The PDK used here is ASAP7 with modified .lib files: the timing, capacitance and power values were changed, while the .lef, .gds and wire RC files are unchanged. All results below are for the modified .lib, and differ from what the original PDK gives.

--- src/rtl/stg4mem_pkg.sv ---
// rtl/stg4mem_pkg.sv - shared widths and FSM encoding for the memory-access stage
package stg4mem_pkg;

    localparam int ADDR_W_DEF   = 24;
    localparam int DATA_W_DEF   = 24;
    localparam int OPC_W_DEF    = 8;
    localparam int TGT_GP_W_DEF = 4;
    localparam int TGT_SR_W_DEF = 2;

    typedef enum logic {
        IDLE = 1'b0,
        WAIT = 1'b1
    } state_t;

endpackage

--- src/rtl/stg4mem_hold.sv ---
// rtl/stg4mem_hold.sv - capture registers for the instruction waiting on data memory
module stg4mem_hold
    import stg4mem_pkg::*;
#(
    parameter int ADDR_W   = ADDR_W_DEF,
    parameter int DATA_W   = DATA_W_DEF,
    parameter int OPC_W    = OPC_W_DEF,
    parameter int TGT_GP_W = TGT_GP_W_DEF,
    parameter int TGT_SR_W = TGT_SR_W_DEF
) (
    input  logic                iw_clk,
    input  logic                iw_rst,
    input  logic                iw_ld,
    input  logic [ADDR_W-1:0]   iw_pc,
    input  logic [DATA_W-1:0]   iw_instr,
    input  logic [OPC_W-1:0]    iw_opc,
    input  logic [TGT_GP_W-1:0] iw_tgt_gp,
    input  logic                iw_tgt_gp_we,
    input  logic [TGT_SR_W-1:0] iw_tgt_sr,
    input  logic                iw_tgt_sr_we,
    input  logic [DATA_W-1:0]   iw_result,
    input  logic                iw_is_load,
    output logic [ADDR_W-1:0]   ow_pc,
    output logic [DATA_W-1:0]   ow_instr,
    output logic [OPC_W-1:0]    ow_opc,
    output logic [TGT_GP_W-1:0] ow_tgt_gp,
    output logic                ow_tgt_gp_we,
    output logic [TGT_SR_W-1:0] ow_tgt_sr,
    output logic                ow_tgt_sr_we,
    output logic [DATA_W-1:0]   ow_result,
    output logic                ow_is_load
);

    localparam int HOLD_W = ADDR_W + 2*DATA_W + OPC_W + TGT_GP_W + TGT_SR_W + 3;

    logic [HOLD_W-1:0] hold_d;
    logic [HOLD_W-1:0] hold_q;

    always_comb begin
        hold_d = hold_q;
        if (iw_ld) begin
            hold_d = {iw_pc, iw_instr, iw_opc, iw_tgt_gp, iw_tgt_gp_we,
                      iw_tgt_sr, iw_tgt_sr_we, iw_result, iw_is_load};
        end
    end

    always_ff @(posedge iw_clk or posedge iw_rst) begin
        if (iw_rst) begin
            hold_q <= '0;
        end else begin
            hold_q <= hold_d;
        end
    end

    assign {ow_pc, ow_instr, ow_opc, ow_tgt_gp, ow_tgt_gp_we,
            ow_tgt_sr, ow_tgt_sr_we, ow_result, ow_is_load} = hold_q;

endmodule

--- src/rtl/stg4mem.sv ---
// rtl/stg4mem.sv - memory-access pipeline stage; STG4MEM_TIMEOUT_EN adds an ack watchdog
module stg4mem
    import stg4mem_pkg::*;
#(
    parameter int ADDR_W         = ADDR_W_DEF,
    parameter int DATA_W         = DATA_W_DEF,
    parameter int OPC_W          = OPC_W_DEF,
    parameter int TGT_GP_W       = TGT_GP_W_DEF,
    parameter int TGT_SR_W       = TGT_SR_W_DEF,
    parameter int TIMEOUT_CYCLES = 255
) (
    input  logic                iw_clk,
    input  logic                iw_rst,
    input  logic                iw_valid,
    output logic                ow_stall,
    input  logic [ADDR_W-1:0]   iw_pc,
    input  logic [DATA_W-1:0]   iw_instr,
    input  logic [OPC_W-1:0]    iw_opc,
    input  logic [TGT_GP_W-1:0] iw_tgt_gp,
    input  logic                iw_tgt_gp_we,
    input  logic [TGT_SR_W-1:0] iw_tgt_sr,
    input  logic                iw_tgt_sr_we,
    input  logic [DATA_W-1:0]   iw_result,
    input  logic [ADDR_W-1:0]   iw_mem_addr,
    input  logic [DATA_W-1:0]   iw_store_data,
    input  logic                iw_is_load,
    input  logic                iw_is_store,
    output logic                ow_mem_req,
    output logic                ow_mem_we,
    output logic [ADDR_W-1:0]   ow_mem_addr,
    output logic [DATA_W-1:0]   ow_mem_wdata,
    input  logic                iw_mem_ack,
    input  logic [DATA_W-1:0]   iw_mem_rdata,
    output logic                ow_valid,
    output logic [ADDR_W-1:0]   ow_pc,
    output logic [DATA_W-1:0]   ow_instr,
    output logic [OPC_W-1:0]    ow_opc,
    output logic [TGT_GP_W-1:0] ow_tgt_gp,
    output logic                ow_tgt_gp_we,
    output logic [TGT_SR_W-1:0] ow_tgt_sr,
    output logic                ow_tgt_sr_we,
    output logic [DATA_W-1:0]   ow_result
`ifdef STG4MEM_TIMEOUT_EN
    ,
    output logic                ow_mem_fault
`endif
);

    localparam int WB_W = 1 + ADDR_W + 2*DATA_W + OPC_W + TGT_GP_W + TGT_SR_W + 2;

    state_t              state_d, state_q;
    logic [WB_W-1:0]     wb_d, wb_q;
    logic                mem_req_d, mem_req_q;
    logic                mem_we_d, mem_we_q;
    logic [ADDR_W-1:0]   mem_addr_d, mem_addr_q;
    logic [DATA_W-1:0]   mem_wdata_d, mem_wdata_q;
    logic                hold_ld;
    logic                mem_op;
    logic                tmo_hit;

    logic [ADDR_W-1:0]   h_pc;
    logic [DATA_W-1:0]   h_instr;
    logic [OPC_W-1:0]    h_opc;
    logic [TGT_GP_W-1:0] h_tgt_gp;
    logic                h_tgt_gp_we;
    logic [TGT_SR_W-1:0] h_tgt_sr;
    logic                h_tgt_sr_we;
    logic [DATA_W-1:0]   h_result;
    logic                h_is_load;

    assign mem_op = iw_is_load | iw_is_store;

`ifdef STG4MEM_TIMEOUT_EN
    localparam int CNT_W = ($clog2(TIMEOUT_CYCLES + 1) > 8) ? $clog2(TIMEOUT_CYCLES + 1) : 8;

    logic [CNT_W-1:0] cnt_d, cnt_q;
    logic             fault_d, fault_q;

    // cnt_q counts completed WAIT cycles, so the hit fires in the TIMEOUT_CYCLES-th one
    assign tmo_hit      = (state_q == WAIT) && (cnt_q == CNT_W'(TIMEOUT_CYCLES - 1));
    assign ow_mem_fault = fault_q;
`else
    assign tmo_hit = 1'b0;
`endif

    stg4mem_hold #(
        .ADDR_W   (ADDR_W),
        .DATA_W   (DATA_W),
        .OPC_W    (OPC_W),
        .TGT_GP_W (TGT_GP_W),
        .TGT_SR_W (TGT_SR_W)
    ) u_hold (
        .iw_clk       (iw_clk),
        .iw_rst       (iw_rst),
        .iw_ld        (hold_ld),
        .iw_pc        (iw_pc),
        .iw_instr     (iw_instr),
        .iw_opc       (iw_opc),
        .iw_tgt_gp    (iw_tgt_gp),
        .iw_tgt_gp_we (iw_tgt_gp_we),
        .iw_tgt_sr    (iw_tgt_sr),
        .iw_tgt_sr_we (iw_tgt_sr_we),
        .iw_result    (iw_result),
        .iw_is_load   (iw_is_load),
        .ow_pc        (h_pc),
        .ow_instr     (h_instr),
        .ow_opc       (h_opc),
        .ow_tgt_gp    (h_tgt_gp),
        .ow_tgt_gp_we (h_tgt_gp_we),
        .ow_tgt_sr    (h_tgt_sr),
        .ow_tgt_sr_we (h_tgt_sr_we),
        .ow_result    (h_result),
        .ow_is_load   (h_is_load)
    );

    always_comb begin
        state_d     = state_q;
        wb_d        = '0;
        mem_req_d   = mem_req_q;
        mem_we_d    = mem_we_q;
        mem_addr_d  = mem_addr_q;
        mem_wdata_d = mem_wdata_q;
        hold_ld     = 1'b0;
`ifdef STG4MEM_TIMEOUT_EN
        cnt_d       = cnt_q;
        fault_d     = 1'b0;
`endif
        case (state_q)
            IDLE: begin
                if (iw_valid && mem_op) begin
                    hold_ld     = 1'b1;
                    mem_req_d   = 1'b1;
                    mem_we_d    = iw_is_store & ~iw_is_load;
                    mem_addr_d  = iw_mem_addr;
                    mem_wdata_d = iw_store_data;
                    state_d     = WAIT;
`ifdef STG4MEM_TIMEOUT_EN
                    cnt_d       = '0;
`endif
                end else if (iw_valid) begin
                    wb_d = {1'b1, iw_pc, iw_instr, iw_opc, iw_tgt_gp, iw_tgt_gp_we,
                            iw_tgt_sr, iw_tgt_sr_we, iw_result};
                end
            end
            WAIT: begin
                if (iw_mem_ack) begin
                    wb_d = {1'b1, h_pc, h_instr, h_opc, h_tgt_gp, h_tgt_gp_we,
                            h_tgt_sr, h_tgt_sr_we, h_is_load ? iw_mem_rdata : h_result};
                    mem_req_d = 1'b0;
                    mem_we_d  = 1'b0;
                    state_d   = IDLE;
                end
`ifdef STG4MEM_TIMEOUT_EN
                else if (tmo_hit) begin
                    mem_req_d = 1'b0;
                    mem_we_d  = 1'b0;
                    fault_d   = 1'b1;
                    state_d   = IDLE;
                end else begin
                    cnt_d = cnt_q + CNT_W'(1);
                end
`endif
            end
            default: state_d = IDLE;
        endcase
    end

    always_ff @(posedge iw_clk or posedge iw_rst) begin
        if (iw_rst) begin
            state_q     <= IDLE;
            wb_q        <= '0;
            mem_req_q   <= 1'b0;
            mem_we_q    <= 1'b0;
            mem_addr_q  <= '0;
            mem_wdata_q <= '0;
`ifdef STG4MEM_TIMEOUT_EN
            cnt_q       <= '0;
            fault_q     <= 1'b0;
`endif
        end else begin
            state_q     <= state_d;
            wb_q        <= wb_d;
            mem_req_q   <= mem_req_d;
            mem_we_q    <= mem_we_d;
            mem_addr_q  <= mem_addr_d;
            mem_wdata_q <= mem_wdata_d;
`ifdef STG4MEM_TIMEOUT_EN
            cnt_q       <= cnt_d;
            fault_q     <= fault_d;
`endif
        end
    end

    // Upstream advances on the ack (or abort) edge, so stall drops combinationally there
    assign ow_stall = ~iw_rst & ((state_q == IDLE) ? (iw_valid & mem_op)
                                                   : (~iw_mem_ack & ~tmo_hit));

    assign {ow_valid, ow_pc, ow_instr, ow_opc, ow_tgt_gp, ow_tgt_gp_we,
            ow_tgt_sr, ow_tgt_sr_we, ow_result} = wb_q;
    assign ow_mem_req   = mem_req_q;
    assign ow_mem_we    = mem_we_q;
    assign ow_mem_addr  = mem_addr_q;
    assign ow_mem_wdata = mem_wdata_q;

endmodule

--- config.mk ---
export PLATFORM = asap7
export DESIGN_NAME = stg4mem
export DESIGN_NICKNAME = d
export VERILOG_FILES = /design/src/rtl/stg4mem_pkg.sv /design/src/rtl/stg4mem_hold.sv /design/src/rtl/stg4mem.sv
export SDC_FILE = /design/constraint.sdc
export NUM_CORES = 1
export LEC_CHECK = 0
export ABC_CLOCK_PERIOD_IN_PS = 290
export BC_NLDM_LIB_FILES = /design/modified/asap7sc7p5t_AO_RVT_FF_nldm_211120.lib /design/modified/asap7sc7p5t_INVBUF_RVT_FF_nldm_220122.lib /design/modified/asap7sc7p5t_OA_RVT_FF_nldm_211120.lib /design/modified/asap7sc7p5t_SIMPLE_RVT_FF_nldm_211120.lib /design/modified/asap7sc7p5t_SEQ_RVT_FF_nldm_220123.lib
export BUFFER_PORTS_ARGS = -buffer_cell BUFx2_ASAP7_75t_R
export CORE_MARGIN = 1
export CORE_UTILIZATION = 55
export CORNER = BC
export DETAILED_ROUTE_END_ITERATION = 10
export GPL_ROUTABILITY_DRIVEN = 1
export MAX_ROUTING_LAYER = M5
export PLACE_DENSITY = 0.89
export SLEW_MARGIN = 20
export SYNTH_ARGS = -nofsm -noshare
export SYNTH_HDL_FRONTEND = slang
export SYNTH_HIERARCHICAL = 1
export SYNTH_MINIMUM_KEEP_SIZE = 0
export SYNTH_SLANG_ARGS = --single-unit
--- constraint.sdc ---
# times in ps, capacitances in fF
create_clock -name iw_clk -period 290 [get_ports iw_clk]
set_input_delay 43.5 -clock iw_clk [delete_from_list [all_inputs] [get_ports iw_clk]]
set_output_delay 43.5 -clock iw_clk [all_outputs]
set_load 0.5 [all_outputs]
--- asap7_excerpts/config.mk ---
# From asap7/config.mk (excerpt)
# A value set with ?= is a default, which the design's own settings replace.
export DONT_USE_CELLS          = *x1p*_ASAP7* *xp*_ASAP7*
export DONT_USE_CELLS          += SDF* ICG*
export MIN_ROUTING_LAYER       ?= M2
export MIN_CLK_ROUTING_LAYER   ?= M4
export MAX_ROUTING_LAYER       ?= M7
--- asap7_excerpts/tech.lef ---
# From asap7/lef/asap7_tech_1x_201209.lef (excerpt)
LAYER M2
  TYPE ROUTING ;
  DIRECTION HORIZONTAL ;
  WIDTH 0.018 ;
  PITCH 0.045 0.036 ;
END M2
LAYER M3
  TYPE ROUTING ;
  DIRECTION VERTICAL ;
  PITCH 0.036 ;
  WIDTH 0.018 ;
END M3
LAYER M4
  TYPE ROUTING ;
  DIRECTION HORIZONTAL ;
  PITCH 0.048 ;
  WIDTH 0.024 ;
END M4
LAYER M5
  TYPE ROUTING ;
  DIRECTION VERTICAL ;
  PITCH 0.048 ;
  WIDTH 0.024 ;
END M5
LAYER M6
  TYPE ROUTING ;
  DIRECTION HORIZONTAL ;
  PITCH 0.064 ;
  WIDTH 0.032 ;
END M6
LAYER M7
  TYPE ROUTING ;
  DIRECTION VERTICAL ;
  PITCH 0.064 ;
  WIDTH 0.032 ;
  TYPE ROUTING ;
  DIRECTION VERTICAL ;
END M7
# From asap7/lef/asap7sc7p5t_28_R_1x_220121a.lef (excerpt)
SITE asap7sc7p5t
  CLASS CORE ;
  SIZE 0.054 BY 0.270 ;
END asap7sc7p5t
--- asap7_excerpts/setRC.tcl ---
# From asap7/setRC.tcl (excerpt)
# Resistance in kohm and capacitance in fF, per um of wire. Final timing uses extracted values instead.
set_layer_rc -layer M2 -resistance 4.62311E-02 -capacitance 1.84542E-01
set_layer_rc -layer M3 -resistance 3.63251E-02 -capacitance 1.53955E-01
set_layer_rc -layer M4 -resistance 2.03083E-02 -capacitance 1.89434E-01
set_layer_rc -layer M5 -resistance 1.93005E-02 -capacitance 1.71593E-01
set_layer_rc -layer M6 -resistance 1.18619E-02 -capacitance 1.76146E-01
set_layer_rc -layer M7 -resistance 1.25311E-02 -capacitance 1.47030E-01
set_wire_rc -signal -resistance 3.23151E-02 -capacitance 1.73323E-01
set_wire_rc -clock -resistance 5.13971E-02 -capacitance 1.44549E-01
--- asap7_excerpts/modified/cells.lib ---
/* modified .lib (not the original values) */
/* An excerpt, not the whole library; the values are the modified ones that the flow read. It holds,
   for a selection of cell families, the type with the most instances after synthesis. Some cells of
   the worst setup path after synthesis are included. Some of that path's arcs have their delay
   table, with only the index points near the path's slews and loads. Further tables are examples,
   with their first few index points only. Units and nominal conditions, the same in each file, are
   given once. Everything else is left out. */
/* /design/modified/asap7sc7p5t_AO_RVT_FF_nldm_211120.lib (modified) */
library (asap7sc7p5t_AO_RVT_FF_nldm_211120) {
  delay_model : table_lookup;
  capacitive_load_unit (1,ff);
  leakage_power_unit : "1pW";
  time_unit : "1ps";
  voltage_unit : "1V";
  nom_voltage : 0.77;
  lu_table_template (delay_template_7x7_x1) {
    variable_1 : input_net_transition;
    variable_2 : total_output_net_capacitance;
  }
  cell (AO32x1_ASAP7_75t_R) {
    area : 0.11664;
    leakage_power () {
      value : 92.3962;
    }
    pin (Y) {
      direction : output;
      function : "(A1 * A2 * A3) + (B1 * B2)";
      timing () {
        related_pin : "A1";
        timing_sense : positive_unate;
        timing_type : combinational;
        cell_rise (delay_template_7x7_x1) {
          index_1 ("5, 10");
          index_2 ("0.72, 1.44, 2.88");
          values ( \
            "12.3424, 14.3121, 17.6674", \
            "13.339, 15.3043, 18.6655" \
          );
        }
      }
    }
    pin (A1) {
      direction : input;
      capacitance : 0.455865;
    }
    pin (A2) {
      direction : input;
      capacitance : 0.385184;
    }
    pin (A3) {
      direction : input;
      capacitance : 0.424307;
    }
    pin (B1) {
      direction : input;
      capacitance : 0.398445;
    }
    pin (B2) {
      direction : input;
      capacitance : 0.363333;
    }
  }
}
/* /design/modified/asap7sc7p5t_INVBUF_RVT_FF_nldm_220122.lib (modified) */
library (asap7sc7p5t_INVBUF_RVT_FF_nldm_211120) {
  lu_table_template (delay_template_7x7_x1) {
    variable_1 : input_net_transition;
    variable_2 : total_output_net_capacitance;
  }
  power_lut_template (power_template_7x7_x1) {
    variable_1 : input_transition_time;
    variable_2 : total_output_net_capacitance;
  }
  cell (BUFx2_ASAP7_75t_R) {
    area : 0.0729;
    leakage_power () {
      value : 91.3275;
    }
    pin (Y) {
      direction : output;
      function : "A";
      timing () {
        related_pin : "A";
        timing_sense : positive_unate;
        timing_type : combinational;
        cell_rise (delay_template_7x7_x1) {
          index_1 ("5, 10");
          index_2 ("1.44, 2.88");
          values ( \
            "9.75308, 11.5108", \
            "10.925, 12.6782" \
          );
        }
      }
    }
    pin (A) {
      direction : input;
      capacitance : 0.55396;
    }
  }
  cell (INVx1_ASAP7_75t_R) {
    area : 0.04374;
    leakage_power () {
      value : 26.093;
    }
    pin (Y) {
      direction : output;
      function : "!A";
      timing () {
        related_pin : "A";
        timing_sense : negative_unate;
        timing_type : combinational;
        cell_rise (delay_template_7x7_x1) {
          index_1 ("5, 10, 20");
          index_2 ("11.52, 23.04, 46.08");
          values ( \
            "22.5194, 42.7526, 83.1182", \
            "23.6306, 43.8054, 84.2304", \
            "25.9368, 46.0646, 86.4682" \
          );
        }
      }
      internal_power () {
        related_pin : "A";
        rise_power (power_template_7x7_x1) {
          index_1 ("5, 10, 20");
          index_2 ("0.72, 1.44");
          values ( \
            "0.0811793, 0.0836072", \
            "0.0781617, 0.0796229", \
            "0.0792158, 0.0797867" \
          );
        }
      }
    }
    pin (A) {
      direction : input;
      capacitance : 0.711065;
    }
  }
}
/* /design/modified/asap7sc7p5t_OA_RVT_FF_nldm_211120.lib (modified) */
library (asap7sc7p5t_OA_RVT_FF_nldm_211120) {
  lu_table_template (delay_template_7x7_x1) {
    variable_1 : input_net_transition;
    variable_2 : total_output_net_capacitance;
  }
  power_lut_template (power_template_7x7_x1) {
    variable_1 : input_transition_time;
    variable_2 : total_output_net_capacitance;
  }
  cell (OA21x2_ASAP7_75t_R) {
    area : 0.10206;
    leakage_power () {
      value : 125.497;
    }
    pin (Y) {
      direction : output;
      function : "(A1 * B) + (A2 * B)";
      timing () {
        related_pin : "A1";
        timing_sense : positive_unate;
        timing_type : combinational;
        cell_rise (delay_template_7x7_x1) {
          index_1 ("5, 10, 20");
          index_2 ("1.44, 2.88");
          values ( \
            "10.0993, 11.7333", \
            "11.0429, 12.6774", \
            "12.8522, 14.4698" \
          );
        }
      }
      internal_power () {
        related_pin : "B";
        when : "(!A1 * A2)";
        rise_power (power_template_7x7_x1) {
          index_1 ("5, 10, 20");
          index_2 ("1.44, 2.88, 5.76");
          values ( \
            "0.11055, 0.115666, 0.121367", \
            "0.107546, 0.112323, 0.118327", \
            "0.105124, 0.108543, 0.110648" \
          );
        }
      }
    }
    pin (A1) {
      direction : input;
      capacitance : 0.556521;
    }
    pin (A2) {
      direction : input;
      capacitance : 0.583641;
    }
    pin (B) {
      direction : input;
      capacitance : 0.572689;
    }
  }
}
/* /design/modified/asap7sc7p5t_SIMPLE_RVT_FF_nldm_211120.lib (modified) */
library (asap7sc7p5t_SIMPLE_RVT_FF_nldm_250407) {
  lu_table_template (delay_template_7x7) {
    variable_1 : input_net_transition;
    variable_2 : total_output_net_capacitance;
  }
  cell (AND2x2_ASAP7_75t_R) {
    area : 0.08748;
    cell_leakage_power : 130.687;
    leakage_power () {
      value : 130.687;
    }
    pin (Y) {
      direction : output;
      function : "(A * B)";
      timing () {
        related_pin : "A";
        timing_sense : positive_unate;
        timing_type : combinational;
        cell_rise (delay_template_7x7) {
          index_1 ("160, 320");
          index_2 ("1.44, 2.88");
          values ( \
            "19.3087, 21.3193", \
            "21.7578, 24.036" \
          );
        }
      }
    }
    pin (A) {
      direction : input;
      capacitance : 0.63339;
    }
    pin (B) {
      direction : input;
      capacitance : 0.646252;
    }
  }
  cell (NAND2x1_ASAP7_75t_R) {
    area : 0.08748;
    cell_leakage_power : 81.0553;
    leakage_power () {
      value : 81.0553;
    }
    pin (Y) {
      direction : output;
      function : "(!A) + (!B)";
      timing () {
        related_pin : "A";
        timing_sense : negative_unate;
        timing_type : combinational;
        cell_rise (delay_template_7x7) {
          index_1 ("5, 10, 20");
          index_2 ("0.72, 1.44, 2.88");
          values ( \
            "6.04885, 7.61062, 10.6465", \
            "7.3273, 8.8984, 11.9549", \
            "9.58955, 11.4589, 14.6359" \
          );
        }
      }
    }
    pin (A) {
      direction : input;
      capacitance : 0.873974;
    }
    pin (B) {
      direction : input;
      capacitance : 0.875246;
    }
  }
  cell (NOR2x1_ASAP7_75t_R) {
    area : 0.08748;
    cell_leakage_power : 74.7728;
    leakage_power () {
      value : 74.7728;
    }
    pin (Y) {
      direction : output;
      function : "(!A * !B)";
      timing () {
        related_pin : "A";
        timing_sense : negative_unate;
        timing_type : combinational;
        cell_rise (delay_template_7x7) {
          index_1 ("5, 10, 20");
          index_2 ("0.72, 1.44");
          values ( \
            "4.32459, 5.52863", \
            "5.10138, 6.34385", \
            "6.10214, 7.5835" \
          );
        }
      }
    }
    pin (A) {
      direction : input;
      capacitance : 0.871552;
    }
    pin (B) {
      direction : input;
      capacitance : 0.883352;
    }
  }
  cell (OR2x2_ASAP7_75t_R) {
    area : 0.08748;
    cell_leakage_power : 137.771;
    leakage_power () {
      value : 137.771;
    }
    pin (Y) {
      direction : output;
      function : "(A) + (B)";
      timing () {
        related_pin : "A";
        timing_sense : positive_unate;
        timing_type : combinational;
        cell_rise (delay_template_7x7) {
          index_1 ("5, 10");
          index_2 ("1.44, 2.88, 5.76");
          values ( \
            "8.14171, 9.48423, 11.8509", \
            "9.03131, 10.3704, 12.7414" \
          );
        }
      }
    }
    pin (A) {
      direction : input;
      capacitance : 0.608566;
    }
    pin (B) {
      direction : input;
      capacitance : 0.606365;
    }
  }
  cell (TIEHIx1_ASAP7_75t_R) {
    area : 0.04374;
    cell_leakage_power : 0.639986;
    leakage_power () {
      value : 0.639986;
    }
    pin (H) {
      direction : output;
      function : "1";
    }
  }
}
/* /design/modified/asap7sc7p5t_SEQ_RVT_FF_nldm_220123.lib (modified) */
library (asap7sc7p5t_SEQ_RVT_FF_nldm_220123) {
  lu_table_template (delay_template_7x7) {
    variable_1 : input_net_transition;
    variable_2 : total_output_net_capacitance;
  }
  power_lut_template (passive_power_template_7x1) {
    variable_1 : input_transition_time;
  }
  cell (DFFASRHQNx1_ASAP7_75t_R) {
    area : 0.37908;
    leakage_power () {
      value : 148.723;
    }
    pin (QN) {
      direction : output;
      function : "IQN";
      timing () {
        related_pin : "CLK";
        timing_sense : non_unate;
        timing_type : rising_edge;
        cell_rise (delay_template_7x7) {
          index_1 ("5, 10, 20");
          index_2 ("0.72, 1.44, 2.88");
          values ( \
            "25.8607, 28.3331, 32.4138", \
            "26.9213, 29.4007, 33.4834", \
            "28.8168, 31.2964, 35.3788" \
          );
        }
      }
    }
    pin (CLK) {
      direction : input;
      capacitance : 0.407553;
      internal_power () {
        when : "(!D * !RESETN * !SETN * !QN)";
        rise_power (passive_power_template_7x1) {
          index_1 ("5, 10");
          values ( \
            "0.204045, 0.201093" \
          );
        }
      }
    }
    pin (D) {
      direction : input;
      capacitance : 0.504977;
    }
    pin (RESETN) {
      direction : input;
      capacitance : 0.650356;
    }
    pin (SETN) {
      direction : input;
      capacitance : 0.943213;
    }
    ff (IQN,IQNN) {
      clear : "!SETN";
      clocked_on : "CLK";
      next_state : "!D";
      preset : "!RESETN";
    }
  }
}
Results with the modified .lib:
# Word-level counts from Yosys, hierarchy flattened
# Index checks and enable logic that the tools add are counted.
classes:
  n_reduce_logical: 3
  bitwise_logic: 8
  mux: 15
  n_eq_ne: 2
ops:
  columns: ["op", "count"]
  rows:
  - ["2-to-1 mux 89 bit", 3]
  - ["case mux 89 bit (2 select lines)", 1]
  - ["2-to-1 mux 24 bit", 1]
  - ["2-to-1 mux 1 bit", 7]
  - ["case mux 1 bit (2 select lines)", 3]
  - ["!= test 2 bit, second input constant", 2]
  - ["NOT 1 bit", 4]
  - ["AND reduction 2 bit", 2]
  - ["AND 1 bit", 3]
  - ["logical AND 1 bit", 1]
  - ["OR 1 bit", 1]
totals:
  out_inout_bits: 140
  elab_cells: 35
  reg_bits: 229
  input_bits: 166

# Logic depth before layout (Yosys ltp)
logic_depth:
  ltp_word: 4
  ltp_mapped: 9
  mapped_depth_nobuf: 5

# Hierarchy
# The synthesis kept the hierarchy.
by_module_without_submodules:
  columns: ["module", "n_inst", "cells_per_inst", "seq_area_each_um2", "area_each_um2"]
  rows:
  - ["stg4mem", 1, 661, 53.071, 94.406]
  - ["stg4mem_hold", 1, 467, 33.738, 60.974]

# Worst setup path before layout
# Ideal clock, no wire load.
synth_path:
  path_type: "input to output"
  startpoint: "input iw_rst"
  endpoint: "output ow_stall"
  n_path_buf: 0
  stages: 2
  required_time_ps: 246.5
  setup_slack_ps: 20.3
  arrival_time_ps: 226.2
  cell_sequence: "INVx1 -> AND2x2"
synth_via:
  elab_chain_cells: 2
synth_lines:
  columns: ["element", "line", "source"]
  rows:
  - ["start, declared", "stg4mem.sv:13", "input logic iw_rst,"]
  - ["NOT 1 bit", "stg4mem.sv:195", "assign ow_stall = ~iw_rst & ((state_q == IDLE) ? (iw_valid & mem_op)"]
  - ["AND 1 bit", "stg4mem.sv:195", null]
  - ["end, declared", "stg4mem.sv:15", "output logic ow_stall,"]
# Every way passes these cells.

# Worst setup path after layout
layout_path:
  startpoint: "register state_q"
  endpoint: "output ow_stall"
layout_via:
  elab_chain_cells: 2
layout_lines:
  columns: ["element", "line", "source"]
  rows:
  - ["start, declared", "stg4mem.sv:51", "state_t state_d, state_q;"]
  - ["start signal, assigned", "stg4mem.sv:181", "state_q <= state_d;"]
  - ["2-to-1 mux 1 bit", "stg4mem.sv:195", null]
  - ["AND 1 bit", "stg4mem.sv:195", null]
# Every way passes these cells.

# Cells and area after synthesis, for the excerpt's cell types
synth_cells_by_type:
  columns: ["lib_cell", "count", "total_area_um2"]
  rows:
  - ["INVx1", 324, 14.172]
  - ["DFFASRHQNx1", 229, 86.809]
  - ["OA21x2", 137, 13.982]
  - ["BUFx2", 121, 8.821]
  - ["NAND2x1", 89, 7.786]
  - ["AO32x1", 88, 10.264]
  - ["OR2x2", 50, 4.374]
  - ["AND2x2", 26, 2.274]
  - ["TIEHIx1", 2, 0.087]
  - ["NOR2x1", 1, 0.087]
  - ["types not in the excerpt (11)", 61, 6.721]
  - ["all cells", 1128, 155.379]

# Worst setup path after synthesis, arc by arc
# Ideal clock, no wire load.
synth_launch:
  path_type: "input to output"
  input_arrival_ps: 43.5
synth_arcs:
  columns: ["lib_cell", "pins", "edge_in_out", "input_transition_ps", "fanout", "load_cap_fF", "cell_delay_ps", "t_out_ps"]
  rows:
  - ["INVx1", "A -> Y", "fall -> rise", 0.0, 141, 91.68, 161.8, 205.3]
  - ["AND2x2", "A -> Y", "rise -> rise", 363.8, 1, 0.50, 20.9, 226.2]
synth_path_end:
  arrival_time_ps: 226.2
  required_time_ps: 246.5
  setup_slack_ps: 20.3

Results with the modified .lib:
==> metrics.yaml <==
cap_violations: 0
grt_max_degree: 95
nets: 1819
hold_ws_ps: 2.350
worst_pin_slew_ps: 150.0
grt_pass1_wl_um: 5255
rsz0062_at_grt: "no"
seq_area_um2: 86.81
cp-end-kind: "output pin"
worst_slew_margin_rel_pct: 53.14
clk_latency_ps: 51
start_util_pct: 56.36
period_share_pct: 73.51
synth.avg_cell_area_um2: 0.1377
wl_per_cell_um: 1.973
io_buffers: 305
synth_warnings: 33
max_freq_mhz: 4691
hp-class: "in2reg"
final_util_pct: 70.26
cp.required_ps: 247
cp_data_arrival_time_ps: 170
vias: 11490
grt_pass1_vias: 10580
setup-violations-final: 0
drc_errors: 0
clock_sinks: 229
ys_ff_latch: 229
h-tree-depth: 1
vdd_drop_max_uv: 4619
drtIter0Drc: 430
critPathMaxFanout: 47
wirelength_um: 3529
area_delta_synth_final_pct: 24.68
wirelength_m2_um: 1066
grt_usage_pct: 14.88
synthDistinctLibCells: 21
syn_area_um2: 155.4
die_w_um: 18.81
grt_overflow_total: 0
core_area_um2: 275.7
dr.pass1.iters: 4
synthCells: 1128
drive_above_1_share_pct: 40.85
tns_ps: 0
fillCellCount: 1129
critPathLaunchType: "flop"
clock_skew_ps: 3.161
period_needed_ps: 213.2
post_dp_cell_area_um2: 179.8
dieArea_um2: 353.7
ios: 306
antenna_left: 0
p_per_area_nw_per_um2: 12050
route.m3.wl_um: 1725
clockBufferDepth: 3
die_height_um: 18.81
clk_pin_slew_worst_paths_ps: 9
dr_wl_m4_um: 530
hold_viol: 0
place_hpwl_um: 2272
p_leak_nw: 87.92
multi_input_area_um2: 41.93
finish.instance_area_um2: 193.7
status: "finished clean"
cts_root_buf: "BUFx4"
rows: 61
numCtsBuffers: 24
num_antenna_cells: 0
ys_seq_area_share_pct: 55.87
viasPerCell: 6.423
drv_slew: 0
worst-setup-path-type: "reg2out"
cts_tree: "built"
ctsResizeCount: 0
gp_congestion: 0.6151
## metrics by stage
| stage | setup slack [ps] | total power [mW] | instances |
|---|---|---|---|
| finish | 76.81 | 2.333 | 1789 |
| global route | 69.27 | 2.422 | 1789 |
| CTS | 76.95 | 2.310 | 1738 |
| detailed placement | 109.3 | 1.553 | 1640 |
| global placement | 111.7 | 1.536 | 1640 |
| floorplan | 20.32 | 1.396 | 1355 |
## cells in the mapped netlist
| cell type | instances | area [µm²] |
|---|---|---|
| DFFASRHQNx1 | 229 | 86.81 |
| BUFx6f | 3 | 0.4374 |
| AO21x1 | 24 | 2.100 |
| AND2x2 | 26 | 2.274 |
| AOI21x1 | 1 | 0.1166 |
| AO32x1 | 88 | 10.26 |
| TIEHIx1 | 2 | 0.08748 |
| OA21x2 | 137 | 13.98 |
| OR2x2 | 50 | 4.374 |
| AO22x1 | 1 | 0.1312 |
| BUFx12f | 4 | 1.050 |
| NAND2x1 | 89 | 7.786 |
| BUFx4f | 2 | 0.2333 |
| AO31x2 | 1 | 0.2333 |
| AND3x4 | 1 | 0.2041 |
| NOR2x1 | 1 | 0.08748 |
| BUFx3 | 21 | 1.837 |
| BUFx2 | 121 | 8.821 |
| AND2x4 | 1 | 0.1458 |
| INVx1 | 324 | 14.17 |
| OAI21x1 | 2 | 0.2333 |
## cells in the final DEF, fill, tap and decap left out
cell type and count:
AO22x1 1, BUFx2 422, BUFx4 3, DFFASRHQNx1 229, AO32x1 88, INVx2 1
AND3x4 1, OA21x2 137, BUFx8 28, INVx1 322, BUFx6f 6, OR2x2 50
TIEHIx1 229, AND2x2 26, AOI21x1 1, NOR2x1 1, AO31x2 1, OAI21x1 2
NAND2x1 89, BUFx3 4, INVx3 1, AND2x4 1, AO21x1 24
## registers in the layout, summed over array words and instances (netlist names)
name / flops
ow_mem_addr: 24
ow_mem_wdata: 24
u_hold/hold_q: 89
state_q: 1
ow_mem_we: 1
ow_mem_req: 1
wb_q: 89
## worst max-delay path, stage by stage, from the launching register on
cell and delay [ps]:
DFFASRHQNx1 36, AND2x4 12, OAI21x1 7, INVx3 23
OR2x2 15, AND2x2 9, BUFx2 9
## timing repair
item | CTS | global route
endpoints found under the hold margin | 58 | 51
setup buffers | 0 | 0
hold buffers | 58 | 51
## worst paths after layout
path	start	end	slack, ps	cells after the start
max	state_q	ow_stall	77	6
min	iw_instr[21]	wb_q[61]	2	2
max reg2reg	state_q	u_hold/hold_q[31]	105	6
min reg2reg	ow_mem_req	ow_mem_req	26	1
max in group asynchronous	iw_rst	u_hold/hold_q[7]	224	3
min in group asynchronous	iw_rst	u_hold/hold_q[54]	13	3
## layer usage
layer / vias up / part of all wire (%) / global-route usage, %
M1: 4173 / - / -
M2: 6006 / 30 / 25.08
M3: 1097 / 49 / 23.48
M4: 215 / 15 / 3.769
M5: 0 / 5.9 / 3.827
M6: 0 / 0 / -
M7: - / 0 / -
## cell families after synthesis
family / after synthesis / synth area share, %
other: 2 / 0.05630
buffers and inverters: 475 / 17.09
AND/OR/NAND/NOR: 168 / 9.571
AO/OA/AOI/OAI: 254 / 17.42
flip-flops: 229 / 55.87
## power by group
group	switching (mW)	total (mW)	internal, mW
Sequential	0.0739	0.863	0.789
Combinational	0.406	0.726	0.321
Clock	0.351	0.744	0.393
## cell type report
cell class                      instances  area share, %
Sequential cell                       229          44.81
Clock buffer                           40          3.063
Tie cell                              229          5.171
Timing Repair Buffer                  423          16.14
Tap cell                              122          1.836
Multi-Input combinational cell        422          21.65
Inverter                              324          7.338
(Power assumes the default switching activity.)
